--- src/rtl/mux_seq_sel_if.sv ---
// rtl/mux_seq_sel_if.sv - channel inputs and registered output slot of mux_seq_sel
interface mux_seq_sel_if #(
  parameter int N = 4,
  parameter int W = 8
);
  localparam int SW = $clog2(N);

  logic          en;
  logic          mode;
  logic [SW-1:0] sel;
  logic [N*W-1:0] din;
  logic [N-1:0]  din_valid;
  logic [N-1:0]  din_taken;
  logic [W-1:0]  dout;
  logic [SW-1:0] dout_ch;
  logic          dout_valid;
  logic          dout_ready;

  modport master (
    output en, mode, sel, din, din_valid, dout_ready,
    input  din_taken, dout, dout_ch, dout_valid
  );

  modport slave (
    input  en, mode, sel, din, din_valid, dout_ready,
    output din_taken, dout, dout_ch, dout_valid
  );
endinterface

--- src/rtl/mux_seq_sel.sv ---
// rtl/mux_seq_sel.sv - N-channel selector into a single registered output slot
// Define MUX_SEQ_SEL_SKIP_EMPTY_EN to make scan mode skip channels without valid data.
module mux_seq_sel #(
  parameter int N = 4,
  parameter int W = 8
) (
  input  logic          clk,
  input  logic          rst_n,
  mux_seq_sel_if.slave  bus
);
  localparam int SW = $clog2(N);

  logic [W-1:0]  ch_data [N];
  logic [SW-1:0] ptr;
  logic [SW-1:0] cand;
  logic          cand_ok;
  logic          can_load;
  logic          load;

  logic [N-1:0]  din_taken_q;
  logic [W-1:0]  dout_q;
  logic [SW-1:0] dout_ch_q;
  logic          dout_valid_q;

  for (genvar i = 0; i < N; i++) begin : g_split
    assign ch_data[i] = bus.din[i*W +: W];
  end

`ifdef MUX_SEQ_SEL_SKIP_EMPTY_EN
  // Scan starts at ptr and takes the first valid channel in rotating order.
  logic [SW-1:0] scan_idx;
  always_comb begin
    cand     = bus.sel;
    cand_ok  = 1'b0;
    scan_idx = '0;
    if (bus.mode) begin
      for (int k = N - 1; k >= 0; k--) begin
        scan_idx = ptr + SW'(k);
        if (bus.din_valid[scan_idx]) begin
          cand    = scan_idx;
          cand_ok = 1'b1;
        end
      end
    end else begin
      cand_ok = bus.din_valid[bus.sel];
    end
  end
`else
  always_comb begin
    cand    = bus.mode ? ptr : bus.sel;
    cand_ok = bus.din_valid[cand];
  end
`endif

  assign can_load = !dout_valid_q || bus.dout_ready;
  assign load     = can_load && bus.en && cand_ok;

  always_ff @(posedge clk) begin
    if (!rst_n) begin
      din_taken_q  <= '0;
      dout_q       <= '0;
      dout_ch_q    <= '0;
      dout_valid_q <= 1'b0;
      ptr          <= '0;
    end else begin
      din_taken_q <= load ? ({{(N-1){1'b0}}, 1'b1} << cand) : '0;

      if (load) begin
        dout_q       <= ch_data[cand];
        dout_ch_q    <= cand;
        dout_valid_q <= 1'b1;
      end else if (dout_valid_q && bus.dout_ready) begin
        dout_valid_q <= 1'b0;
      end

`ifdef MUX_SEQ_SEL_SKIP_EMPTY_EN
      if (bus.mode && load) begin
        ptr <= cand + 1'b1;
      end
`else
      // Plain scan keeps walking on every loadable cycle, even past empty channels.
      if (bus.mode && bus.en && can_load) begin
        ptr <= ptr + 1'b1;
      end
`endif
    end
  end

  assign bus.din_taken  = din_taken_q;
  assign bus.dout       = dout_q;
  assign bus.dout_ch    = dout_ch_q;
  assign bus.dout_valid = dout_valid_q;
endmodule
--- src/flat_wrapper.sv ---
// flat-port wrapper written by rule: the top's interface ports become plain ports
module mux_seq_sel_flat 
#(
  parameter int N = 4,
  parameter int W = 8
)
  (clk, rst_n, bus_en, bus_mode, bus_sel, bus_din, bus_din_valid, bus_dout_ready, bus_din_taken, bus_dout, bus_dout_ch, bus_dout_valid);
  mux_seq_sel_if #(.N(N), .W(W)) bus_i ();
  input  logic clk;
  input  logic rst_n;
  input wire logic [$bits(bus_i.en)-1:0] bus_en;
  input wire logic [$bits(bus_i.mode)-1:0] bus_mode;
  input wire logic [$bits(bus_i.sel)-1:0] bus_sel;
  input wire logic [$bits(bus_i.din)-1:0] bus_din;
  input wire logic [$bits(bus_i.din_valid)-1:0] bus_din_valid;
  input wire logic [$bits(bus_i.dout_ready)-1:0] bus_dout_ready;
  output wire logic [$bits(bus_i.din_taken)-1:0] bus_din_taken;
  output wire logic [$bits(bus_i.dout)-1:0] bus_dout;
  output wire logic [$bits(bus_i.dout_ch)-1:0] bus_dout_ch;
  output wire logic [$bits(bus_i.dout_valid)-1:0] bus_dout_valid;
  assign bus_i.en = bus_en;
  assign bus_i.mode = bus_mode;
  assign bus_i.sel = bus_sel;
  assign bus_i.din = bus_din;
  assign bus_i.din_valid = bus_din_valid;
  assign bus_i.dout_ready = bus_dout_ready;
  assign bus_din_taken = bus_i.din_taken;
  assign bus_dout = bus_i.dout;
  assign bus_dout_ch = bus_i.dout_ch;
  assign bus_dout_valid = bus_i.dout_valid;
  mux_seq_sel #(.N(N), .W(W)) u_core (.clk(clk), .rst_n(rst_n), .bus(bus_i));
endmodule
--- config.mk ---
export PLATFORM = ihp-sg13g2
export DESIGN_NAME = mux_seq_sel_flat
export DESIGN_NICKNAME = d
export VERILOG_FILES = /design/src/rtl/mux_seq_sel_if.sv /design/src/rtl/mux_seq_sel.sv /design/src/flat_wrapper.sv
export SDC_FILE = /design/constraint.sdc
export NUM_CORES = 1
export LEC_CHECK = 0
export BUFFER_PORTS_ARGS = -buffer_cell sg13g2_buf_4
export CORE_UTILIZATION = 49
export CTS_CLUSTER_DIAMETER = 50
export CTS_CLUSTER_SIZE = 8
export DETAILED_ROUTE_END_ITERATION = 6
export PLACE_DENSITY_LB_ADDON = 0.08
export SLEW_MARGIN = 30
export SYNTH_ARGS = -nofsm -noshare
export SYNTH_HDL_FRONTEND = slang
export SYNTH_SLANG_ARGS = --single-unit
--- constraint.sdc ---
create_clock -name clk -period 1.3 [get_ports clk]
set_input_delay 0.065 -clock clk [delete_from_list [all_inputs] [get_ports clk]]
set_output_delay 0.065 -clock clk [all_outputs]
set_load 0.05 [all_outputs]
==> out/results.ini, run 1 <==
[status]
status=complete, no violations

[global_routing]
grt_util_metal4=0.00348
grt_use_metal3=0.104
pin_count_of_the_biggest_net_entering_global_routing=9
first_pass_grt_wire_length_mm=7.72
globalRouteTotalUtil=0.0735
metal2_track_demand_over_resource=0.199
grt_pass1_vias=1195
gr-max-usage-layer=Metal2
grt_overflow_total=0
grt_antenna_before_repair=0

[layout]
syn_to_final_growth_pct=47.9
n_antenna_cell=0
finalNonFillerCells=212
layout-drive-gt1-share=0.358
utilization=0.785
nets=254

[timing]
worst_slew_pin_tran_ps=225
tns_ps=0
clock.fmax_ghz=0.823
rsz0062_at_grt=false
total_count_of_max_transition_violations_in_the_final_report=0
setup_slack_ps=85.0
setup-violations-final=0
slew_headroom=0.910
fin_worst_skew_ps=8.31
drv_fanout=0
period_needed_ps=1220
hold_violations=0
finalCritPeriodShare=0.935

[clocking]
cts_tree=done
htree_levels=2
root_buffer=buf_2
cts_hold_buffers=0
cts_sinks=17
worstSkewPairLatency_ps=200
clk_pin_slew_worst_paths_ps=60
cts-buffers-inserted=5
clock_path_buffers=2

[worst_setup_path]
critical_path.endpoint_type=flop
worst_ep_arrival_time_ps=1290
timing.critical_path.buf_inv=1
cp_top_family=compound AO/OA/AOI/OAI gates
crit_chain=mux2_2 > or2_2 > o21ai_1 > a21o_1 > buf_2 > a21o_1
timing.critical_path.fanout_max=7
critical_path.most_common_cell=a21o_1
critPathRequiredTime_ps=1380
crit_slowest_cell=dfrbpq_1
path_class=reg2reg
cp_slowest_stage_delay_ps=230
worst_setup_path_start_kind=flop

[floorplanning]
design.core.area_mm2=0.00392
chipWidth_um=100
tapcell.inserted=0
num_rows=16
vertical_extent_of_the_die_um=100
design.portCount=58
floorplan.die_area_mm2=0.0100
initial_standard_cell_utilization_of_the_core=0.531

[synthesis]
synth_top_area_share=0.401
synth_top_cells_by_count=nand2_1 (23), dfrbpq_1 (17), and2_1 (14), a21o_1 (11), a221oi_1 (10)
synth_mux_area_frac=0.156
post_synth.cell_area_avg_um2=16.9
total_standard_cell_area_after_synthesis_mm2=0.00208
yosys.area.top_type=dfrbpq_1
yosys.cell_types.count=22
synth_xor_xnor_area_share=0.0140
synth-seq-area-share=0.401
cells_taking_the_most_area_after_synthesis=dfrbpq_1 (40%), mux2_2 (8.6%), nand2_1 (8.0%)
ys.warnings.count=1
main_combinational_cell_family_by_area_after_synthesis=simple AND/OR/NAND/NOR gates
area_share_of_and_or_nand_nor_cells_after_synthesis=0.200
most_common_cell_in_the_synthesized_netlist=nand2_1
synthFlopType=dfrbpq_1
synth_compound_area_frac=0.159
postSynthRegisterBits=17
synth_cells=123

[pwr]
cellLeakagePower_nw=77.2
report.power.total_mw=1.28
power.ir.vdd_worst_v=0.00232
power_density_mw_per_mm2=415

[place]
pre_cts_slack_ps=88.6
globalplace.congestion=0.519
placed_cells=201
detailed_place_hpwl_mm=4.23
numPortBuffers=57

[detailed_routing]
route.antenna.remaining_nets=0
routed-via-count=1125
drt_wl_total_mm=5.00
routed_wire_length_per_instance_um=23.6
detailed_route_drc_error_count=0
initial_drt_pass_iterations=4
drtIter0Drc=150
route.detailed.vias_per_inst=5.31

[min_path]
hold_path_class=in2reg

[job]
cap_viol_max_count=0

==> layout by cell type (no fill, tap or decap), types with 3 or more instances in the layout <==
| cell type | synthesis | layout |
|---|---|---|
| dfrbpq_1 | 17 | 17 |
| buf_1 | 2 | 12 |
| a221oi_1 | 10 | 10 |
| tiehi | 1 | 17 |
| inv_1 | 3 | 6 |
| a21o_1 | 11 | 11 |
| nand2_1 | 23 | 23 |
| a21oi_1 | 3 | 3 |
| buf_4 | 1 | 57 |
| buf_2 | 0 | 8 |
| nor2_1 | 4 | 4 |
| mux2_2 | 9 | 9 |
| mux2_1 | 8 | 8 |
| and2_1 | 14 | 14 |
==> worst paths after layout <==
path                          from               endpoint  slack, ps  cells past startpoint
min                 bus_dout_ready  u_core.bus.dout_valid        120                      3
max reg2reg          u_core.ptr[0]     u_core.bus.dout[2]         80                      6
min reg2reg  u_core.bus.dout_valid  u_core.bus.dout_valid        350                      2
max                  u_core.ptr[0]     u_core.bus.dout[2]         80                      6
==> layer usage <==
layer   wire length (um)  part of all wire
Metal2              2740              0.55
Metal3              2110              0.42
Metal4               152             0.030
Metal5                 0                 0
==> tightest hold or removal path, stage by stage <==
cell	delay [ps]
buf_4	60
nand2b_1	80
a21oi_1	70
==> repair_timing <==
| action | 4_1_cts | 5_1_grt |
|---|---|---|
| resized for setup | 0 | 1 |
| setup buffers | 0 | 3 |
| setup endpoints to repair | 0 | 6 |
==> power breakdown <==
part	total, mW	internal [mW]	switching, mW
Sequential	0.750	0.739	0.0109
Clock	0.214	0.0835	0.130
Combinational	0.311	0.167	0.144
==> final cells by class <==
class | count | area [um2]
repair buffers | 72 | 942
tie cells | 17 | 123
fillers | 166 | 844
clock inverters | 3 | 16.3
multi-input cells | 95 | 1100
inverters | 3 | 16.3
clock buffers | 5 | 45.4
flip-flops and latches | 17 | 833
==> cell families (layout without fill, tap and decap cells) <==
family,count (synthesis),after routing
buffers and inverters,10,83
other,1,17
flip-flops,17,17
AO/OA/AOI/OAI,26,26
XOR/XNOR,2,2
AND/OR/NAND/NOR,50,50
multiplexers,17,17
==> state kept, by name, indices dropped and copies added (netlist names) <==
register	flops
u_core.bus.din_taken	4
u_core.bus.dout_valid	1
u_core.bus.dout	8
u_core.bus.dout_ch	2
u_core.ptr	2
==> metrics by stage <==
stage	hold WS (ps)	cell area, um2
after global routing	101	3080
final	119	3080
after detailed placement	320	2990
after global placement	304	2990
after floorplan	192	2200
after CTS	109	3050
Note: power is estimated with default switching activity, not from simulation.
==> run 2: changes to the inputs <==
--- a/config.mk
+++ b/config.mk
@@ -10,7 +10,8 @@
 export CTS_CLUSTER_DIAMETER = 50
 export CTS_CLUSTER_SIZE = 8
 export DETAILED_ROUTE_END_ITERATION = 6
-export PLACE_DENSITY_LB_ADDON = 0.08
+export MAX_ROUTING_LAYER = Metal4
+export PLACE_DENSITY = 0.86
 export SLEW_MARGIN = 30
 export SYNTH_ARGS = -nofsm -noshare
 export SYNTH_HDL_FRONTEND = slang
==> out/results.ini, run 2 (synthesis gave the netlist of run 1 again) <==
[clocking]
clk_pin_slew_worst_paths_ps=60  ; about the same
worstSkewPairLatency_ps=190  ; about the same
root_buffer=buf_2
cts_tree=done
cts_sinks=17  ; unchanged
htree_levels=2  ; unchanged
clock_path_buffers=2  ; unchanged
cts-buffers-inserted=5  ; unchanged

[timing]
worst_slew_pin_tran_ps=275  ; +49.6 ps
finalCritPeriodShare=0.924  ; -0.0106
fin_worst_skew_ps=4.45  ; -3.86 ps
drv_fanout=0  ; unchanged
setup_slack_ps=98.7  ; +13.7 ps
clock.fmax_ghz=0.832  ; +1.1%
setup-violations-final=0  ; unchanged
total_count_of_max_transition_violations_in_the_final_report=0  ; unchanged
slew_headroom=0.890  ; -0.0198
hold_violations=0  ; unchanged
period_needed_ps=1200  ; -13.7 ps

[detailed_routing]
drt_wl_total_mm=5.44  ; +9.0%
route.detailed.vias_per_inst=5.59  ; +5.3%
detailed_route_drc_error_count=0  ; unchanged
route.antenna.remaining_nets=0  ; unchanged
routed_wire_length_per_instance_um=25.9  ; +10%
drtIter0Drc=121  ; -19%
routed-via-count=1173  ; +4.3%
initial_drt_pass_iterations=4  ; unchanged

[worst_setup_path]
critical_path.endpoint_type=flop
worst_setup_path_start_kind=flop
rr_worst_depth=6  ; unchanged
timing.critical_path.fanout_max=8  ; +1
r2r_start=u_core.ptr[0]
timing.critical_path.buf_inv=1  ; unchanged
critPathRequiredTime_ps=1380  ; about the same
path_class=reg2reg
critical_path.most_common_cell=mux2_2
regToRegSetupSlack_ps=100  ; about the same
cp_top_family=multiplexers
critical_path_depth=6  ; unchanged
crit_slowest_cell=buf_1
timing.rr.end=u_core.bus.dout[5]
worst_ep_arrival_time_ps=1290  ; about the same
cp_slowest_stage_delay_ps=210  ; -20 ps
crit_chain=mux2_2 > buf_1 > mux2_2 > nand2_1 > a221oi_1 > a21o_1

[place]
numPortBuffers=57  ; unchanged
pre_cts_slack_ps=87.3  ; -1.31 ps
globalplace.congestion=0.636  ; +22%
detailed_place_hpwl_mm=4.60  ; +8.8%
placed_cells=201  ; unchanged

[floorplanning]
tapcell.inserted=0  ; unchanged
vertical_extent_of_the_die_um=100  ; unchanged
initial_standard_cell_utilization_of_the_core=0.531  ; unchanged
design.portCount=58  ; unchanged
floorplan.die_area_mm2=0.0100  ; unchanged
num_rows=16  ; unchanged
chipWidth_um=100  ; unchanged
design.core.area_mm2=0.00392  ; unchanged

[layout]
leading_cell_types_in_the_layout_fill_and_taps_excluded=buf_4 (57), nand2_1 (23), dfrbpq_1 (17), tiehi (17), and2_1 (14)
finalNonFillerCells=210  ; -0.94%
largest_register_ff_count=8  ; unchanged
layout-drive-gt1-share=0.362  ; +0.00341
nets=252  ; -0.79%
mostFrequentLayoutCell=buf_4
n_antenna_cell=0  ; unchanged
syn_to_final_growth_pct=47.2

[status]
status=complete, no violations

[pwr]
cellLeakagePower_nw=77.0  ; -0.27%
switching_power_mw=0.287  ; +0.42%
clockPowerShare=0.166  ; -0.002
p_seq_frac=0.588  ; about the same
p_comb_frac=0.246  ; +0.002
sw_frac_of_total=0.225  ; +0.000963
internal_power_mw=0.988  ; -0.14%
power_density_mw_per_mm2=417  ; +0.46%
power.ir.vdd_worst_v=0.00202  ; -13%

[job]
cap_viol_max_count=0  ; unchanged

[min_path]
worst_hold_startpoint=rst_n
hold_path_end=u_core.bus.dout_valid
holdPathStages=3  ; unchanged
hold_path_class=in2reg

[global_routing]
first_pass_grt_wire_length_mm=8.25  ; +6.9%
grt_overflow_total=0  ; unchanged
grt_pass1_vias=1184  ; -0.92%
grt_antenna_before_repair=0  ; unchanged
pin_count_of_the_biggest_net_entering_global_routing=9  ; unchanged
globalRouteTotalUtil=0.111  ; +0.0374

run 2: what timing repair did:
action,4_1_cts,5_1_grt
gates resized for setup,0,2
setup buffers,0,1
setup endpoints to repair,0,4
endpoints found under the hold margin,0,0
hold buffers,0,0
run 2: worst reg2reg max path, stage delays in order, from the launching register on:
cell and delay [ps]:
dfrbpq_1 190, mux2_2 190, buf_1 210, mux2_2 190, nand2_1 50, a221oi_1 160
a21o_1 100
run 2: worst max-delay path by stage:
| stage | start | end | slack (ps) |
|---|---|---|---|
| floorplan | u_core.bus.dout_valid | u_core.bus.din_taken[3] | 250 |
| global placement | bus_mode | u_core.bus.dout[0] | 130 |
| detailed placement | bus_mode | u_core.bus.dout[0] | 90 |
| CTS | u_core.ptr[0] | u_core.bus.dout[3] | 90 |
| global route | u_core.ptr[0] | u_core.bus.dout[0] | -4 |
| finish | u_core.ptr[0] | u_core.bus.dout[5] | 100 |
run 2: power by group through the flow:
stage	clock [mW]	sequential (mW)	combinational, mW
6_report	0.212	0.749	0.314
5_1_grt	0.245	0.749	0.337
4_1_cts	0.220	0.749	0.310
3_5_place_dp	0	0.761	0.309
3_3_place_gp	0	0.761	0.298
2_1_floorplan	0	0.800	0.152
run 2: layout make-up:
type,instances,area (um2)
clock buffers,5,45.4
clock inverters,3,16.3
fillers,176,858
inverters,3,16.3
multi-input cells,95,1100
flip-flops and latches,17,833
tie cells,17,123
repair buffers,70,927
run 2: per-layer routing:
metal   track usage  up-vias  wire, um
Metal1            -      602         -
Metal2        0.227      523      3070
Metal3        0.104       48      2070
Metal4      0.00299        0       300
Metal5            -        -         0
run 2: through the flow:
step	area, um2	power [mW]	hold slack [ps]	util	TNS, ps
after floorplan	2200	0.952	192	-	0
after global placement	2990	1.06	305	0.763	0
after detailed placement	2990	1.07	310	0.763	0
after CTS	3050	1.28	99.9	0.778	0
after global routing	3060	1.33	97.8	0.781	-4.39
final	3060	1.28	106	0.781	0
==> run 3: changes to the inputs <==
--- a/config.mk
+++ b/config.mk
@@ -5,7 +5,8 @@
 export SDC_FILE = /design/constraint.sdc
 export NUM_CORES = 1
 export LEC_CHECK = 0
-export BUFFER_PORTS_ARGS = -buffer_cell sg13g2_buf_4
+export BUFFER_PORTS_ARGS = -buffer_cell sg13g2_buf_2
+export CAP_MARGIN = 20
 export CORE_UTILIZATION = 49
 export CTS_CLUSTER_DIAMETER = 50
 export CTS_CLUSTER_SIZE = 8
==> out/results.ini, run 3 (synthesis gave the netlist of run 1 again) <==
[place]
pre_cts_slack_ps=82.4  ; -4.83 ps
globalplace.congestion=0.634  ; -0.30%
numPortBuffers=57  ; unchanged
detailed_place_hpwl_mm=4.20  ; -8.6%

[worst_setup_path]
path_class=reg2reg
critPathRequiredTime_ps=1380  ; about the same
worst_ep_arrival_time_ps=1280  ; about the same
worst_setup_path_start_kind=flop
critical_path.endpoint_type=flop
timing.critical_path.fanout_max=8  ; unchanged

[clocking]
root_buffer=buf_2
post-cts-setup-buffers=0  ; unchanged
clock_path_buffers=2  ; unchanged
htree_levels=2  ; unchanged
cts_repair_resize_count=0  ; unchanged
cts-buffers-inserted=5  ; unchanged
cts_tree=done
clk_pin_slew_worst_paths_ps=60  ; about the same
cts_sinks=17  ; unchanged
worstSkewPairLatency_ps=190  ; about the same
cts_hold_buffers=0  ; unchanged

[detailed_routing]
drt_wl_total_mm=4.97  ; -8.7%
routed-via-count=1101  ; -6.1%
drtIter0Drc=126  ; +4.1%
route.detailed.vias_per_inst=5.29  ; -5.2%
routed_wire_length_per_instance_um=23.9  ; -7.8%
route.antenna.remaining_nets=0  ; unchanged
detailed_route_drc_error_count=0  ; unchanged
initial_drt_pass_iterations=4  ; unchanged

[timing]
worst_slew_pin_tran_ps=222  ; -53.0 ps
setup_slack_ps=94.7  ; -4.02 ps
hold_violations=0  ; unchanged
fin_worst_skew_ps=3.11  ; -1.34 ps
tns_ps=0  ; unchanged
finalCritPeriodShare=0.927  ; +0.00309
rsz0062_at_grt=false
drv_fanout=0  ; unchanged
slew_headroom=0.912  ; +0.0212
clock.fmax_ghz=0.830  ; -0.33%
hold-worst-slack_ps=109  ; +2.66 ps
setup-violations-final=0  ; unchanged
period_needed_ps=1210  ; +4.02 ps
total_count_of_max_transition_violations_in_the_final_report=0  ; unchanged

[global_routing]
grt_util_metal4=0  ; -0.00299
grt_use_metal3=0.104  ; unchanged
grt_pass1_vias=1154  ; -2.5%
grt_antenna_before_repair=0  ; unchanged
gr-max-usage-layer=Metal2
metal2_track_demand_over_resource=0.194  ; -0.0338
grt_overflow_total=0  ; unchanged
first_pass_grt_wire_length_mm=7.45  ; -9.7%
pin_count_of_the_biggest_net_entering_global_routing=9  ; unchanged
globalRouteTotalUtil=0.0998  ; -0.0111

[floorplanning]
initial_standard_cell_utilization_of_the_core=0.531  ; unchanged
vertical_extent_of_the_die_um=100  ; unchanged
design.core.area_mm2=0.00392  ; unchanged
tapcell.inserted=0  ; unchanged
chipWidth_um=100  ; unchanged
num_rows=16  ; unchanged
floorplan.die_area_mm2=0.0100  ; unchanged
design.portCount=58  ; unchanged

[min_path]
hold_path_class=in2reg

[layout]
syn_to_final_growth_pct=31.5
layout-drive-gt1-share=0.361  ; -0.00133
nets=250  ; -0.79%
layout.filler_cells=195  ; +11%
largest_register_ff_count=8  ; unchanged
utilization=0.698  ; -0.0833
mostFrequentLayoutCell=buf_2
leading_cell_types_in_the_layout_fill_and_taps_excluded=buf_2 (64), nand2_1 (23), dfrbpq_1 (17), tiehi (17), and2_1 (14)
n_antenna_cell=0  ; unchanged

[job]
cap_viol_max_count=0  ; unchanged

[pwr]
power_density_mw_per_mm2=448  ; +7.6%
power.ir.vdd_worst_v=0.00894  ; +340%
report.power.total_mw=1.23  ; -3.9%
cellLeakagePower_nw=90.4  ; +17%

[status]
status=complete, no violations

## run 3: metal layers
layer | share of wire | up-vias | wire [um]
Metal2 | 0.58 | 486 | 2900
Metal4 | 0.015 | 0 | 77
Metal5 | 0 | - | 0
Metal1 | - | 597 | -
Metal3 | 0.40 | 18 | 1990
## run 3: power breakdown
group,total [mW],switching [mW],internal (mW)
Clock,0.206,0.123,0.0834
Combinational,0.270,0.144,0.126
Sequential,0.749,0.00853,0.740
## run 3: final timing paths
kind,depth (start not counted),slack (ps),from,end
worst min register to register,2,350,u_core.bus.dout_valid,u_core.bus.dout_valid
worst max-delay path,6,90,u_core.ptr[0],u_core.bus.dout[4]
worst min-delay path,3,110,bus_dout_ready,u_core.bus.dout_valid
worst max register to register,6,90,u_core.ptr[0],u_core.bus.dout[4]
## run 3: final cells by class
type	instances	area, um2	share of cell area
repair buffers	68	601	0.220
tie cells	17	123	0.0451
clock inverters	3	16.3	0.00597
flip-flops and latches	17	833	0.305
multi-input cells	95	1100	0.402
clock buffers	5	45.4	0.0166
inverters	3	16.3	0.00597
## run 3: through the flow
| stage | cells | cell area [um2] |
|---|---|---|
| after floorplan | 139 | 2200 |
| after global placement | 200 | 2670 |
| after detailed placement | 200 | 2670 |
| after CTS | 208 | 2730 |
| after global routing | 208 | 2730 |
| final | 208 | 2730 |
## run 3: worst max-delay path, cell delays in order (launching register included)
cell      delay (ps)
dfrbpq_1         210
buf_1            140
a21oi_1           90
o21ai_1          200
buf_1            210
a221oi_1         120
a21o_1           130
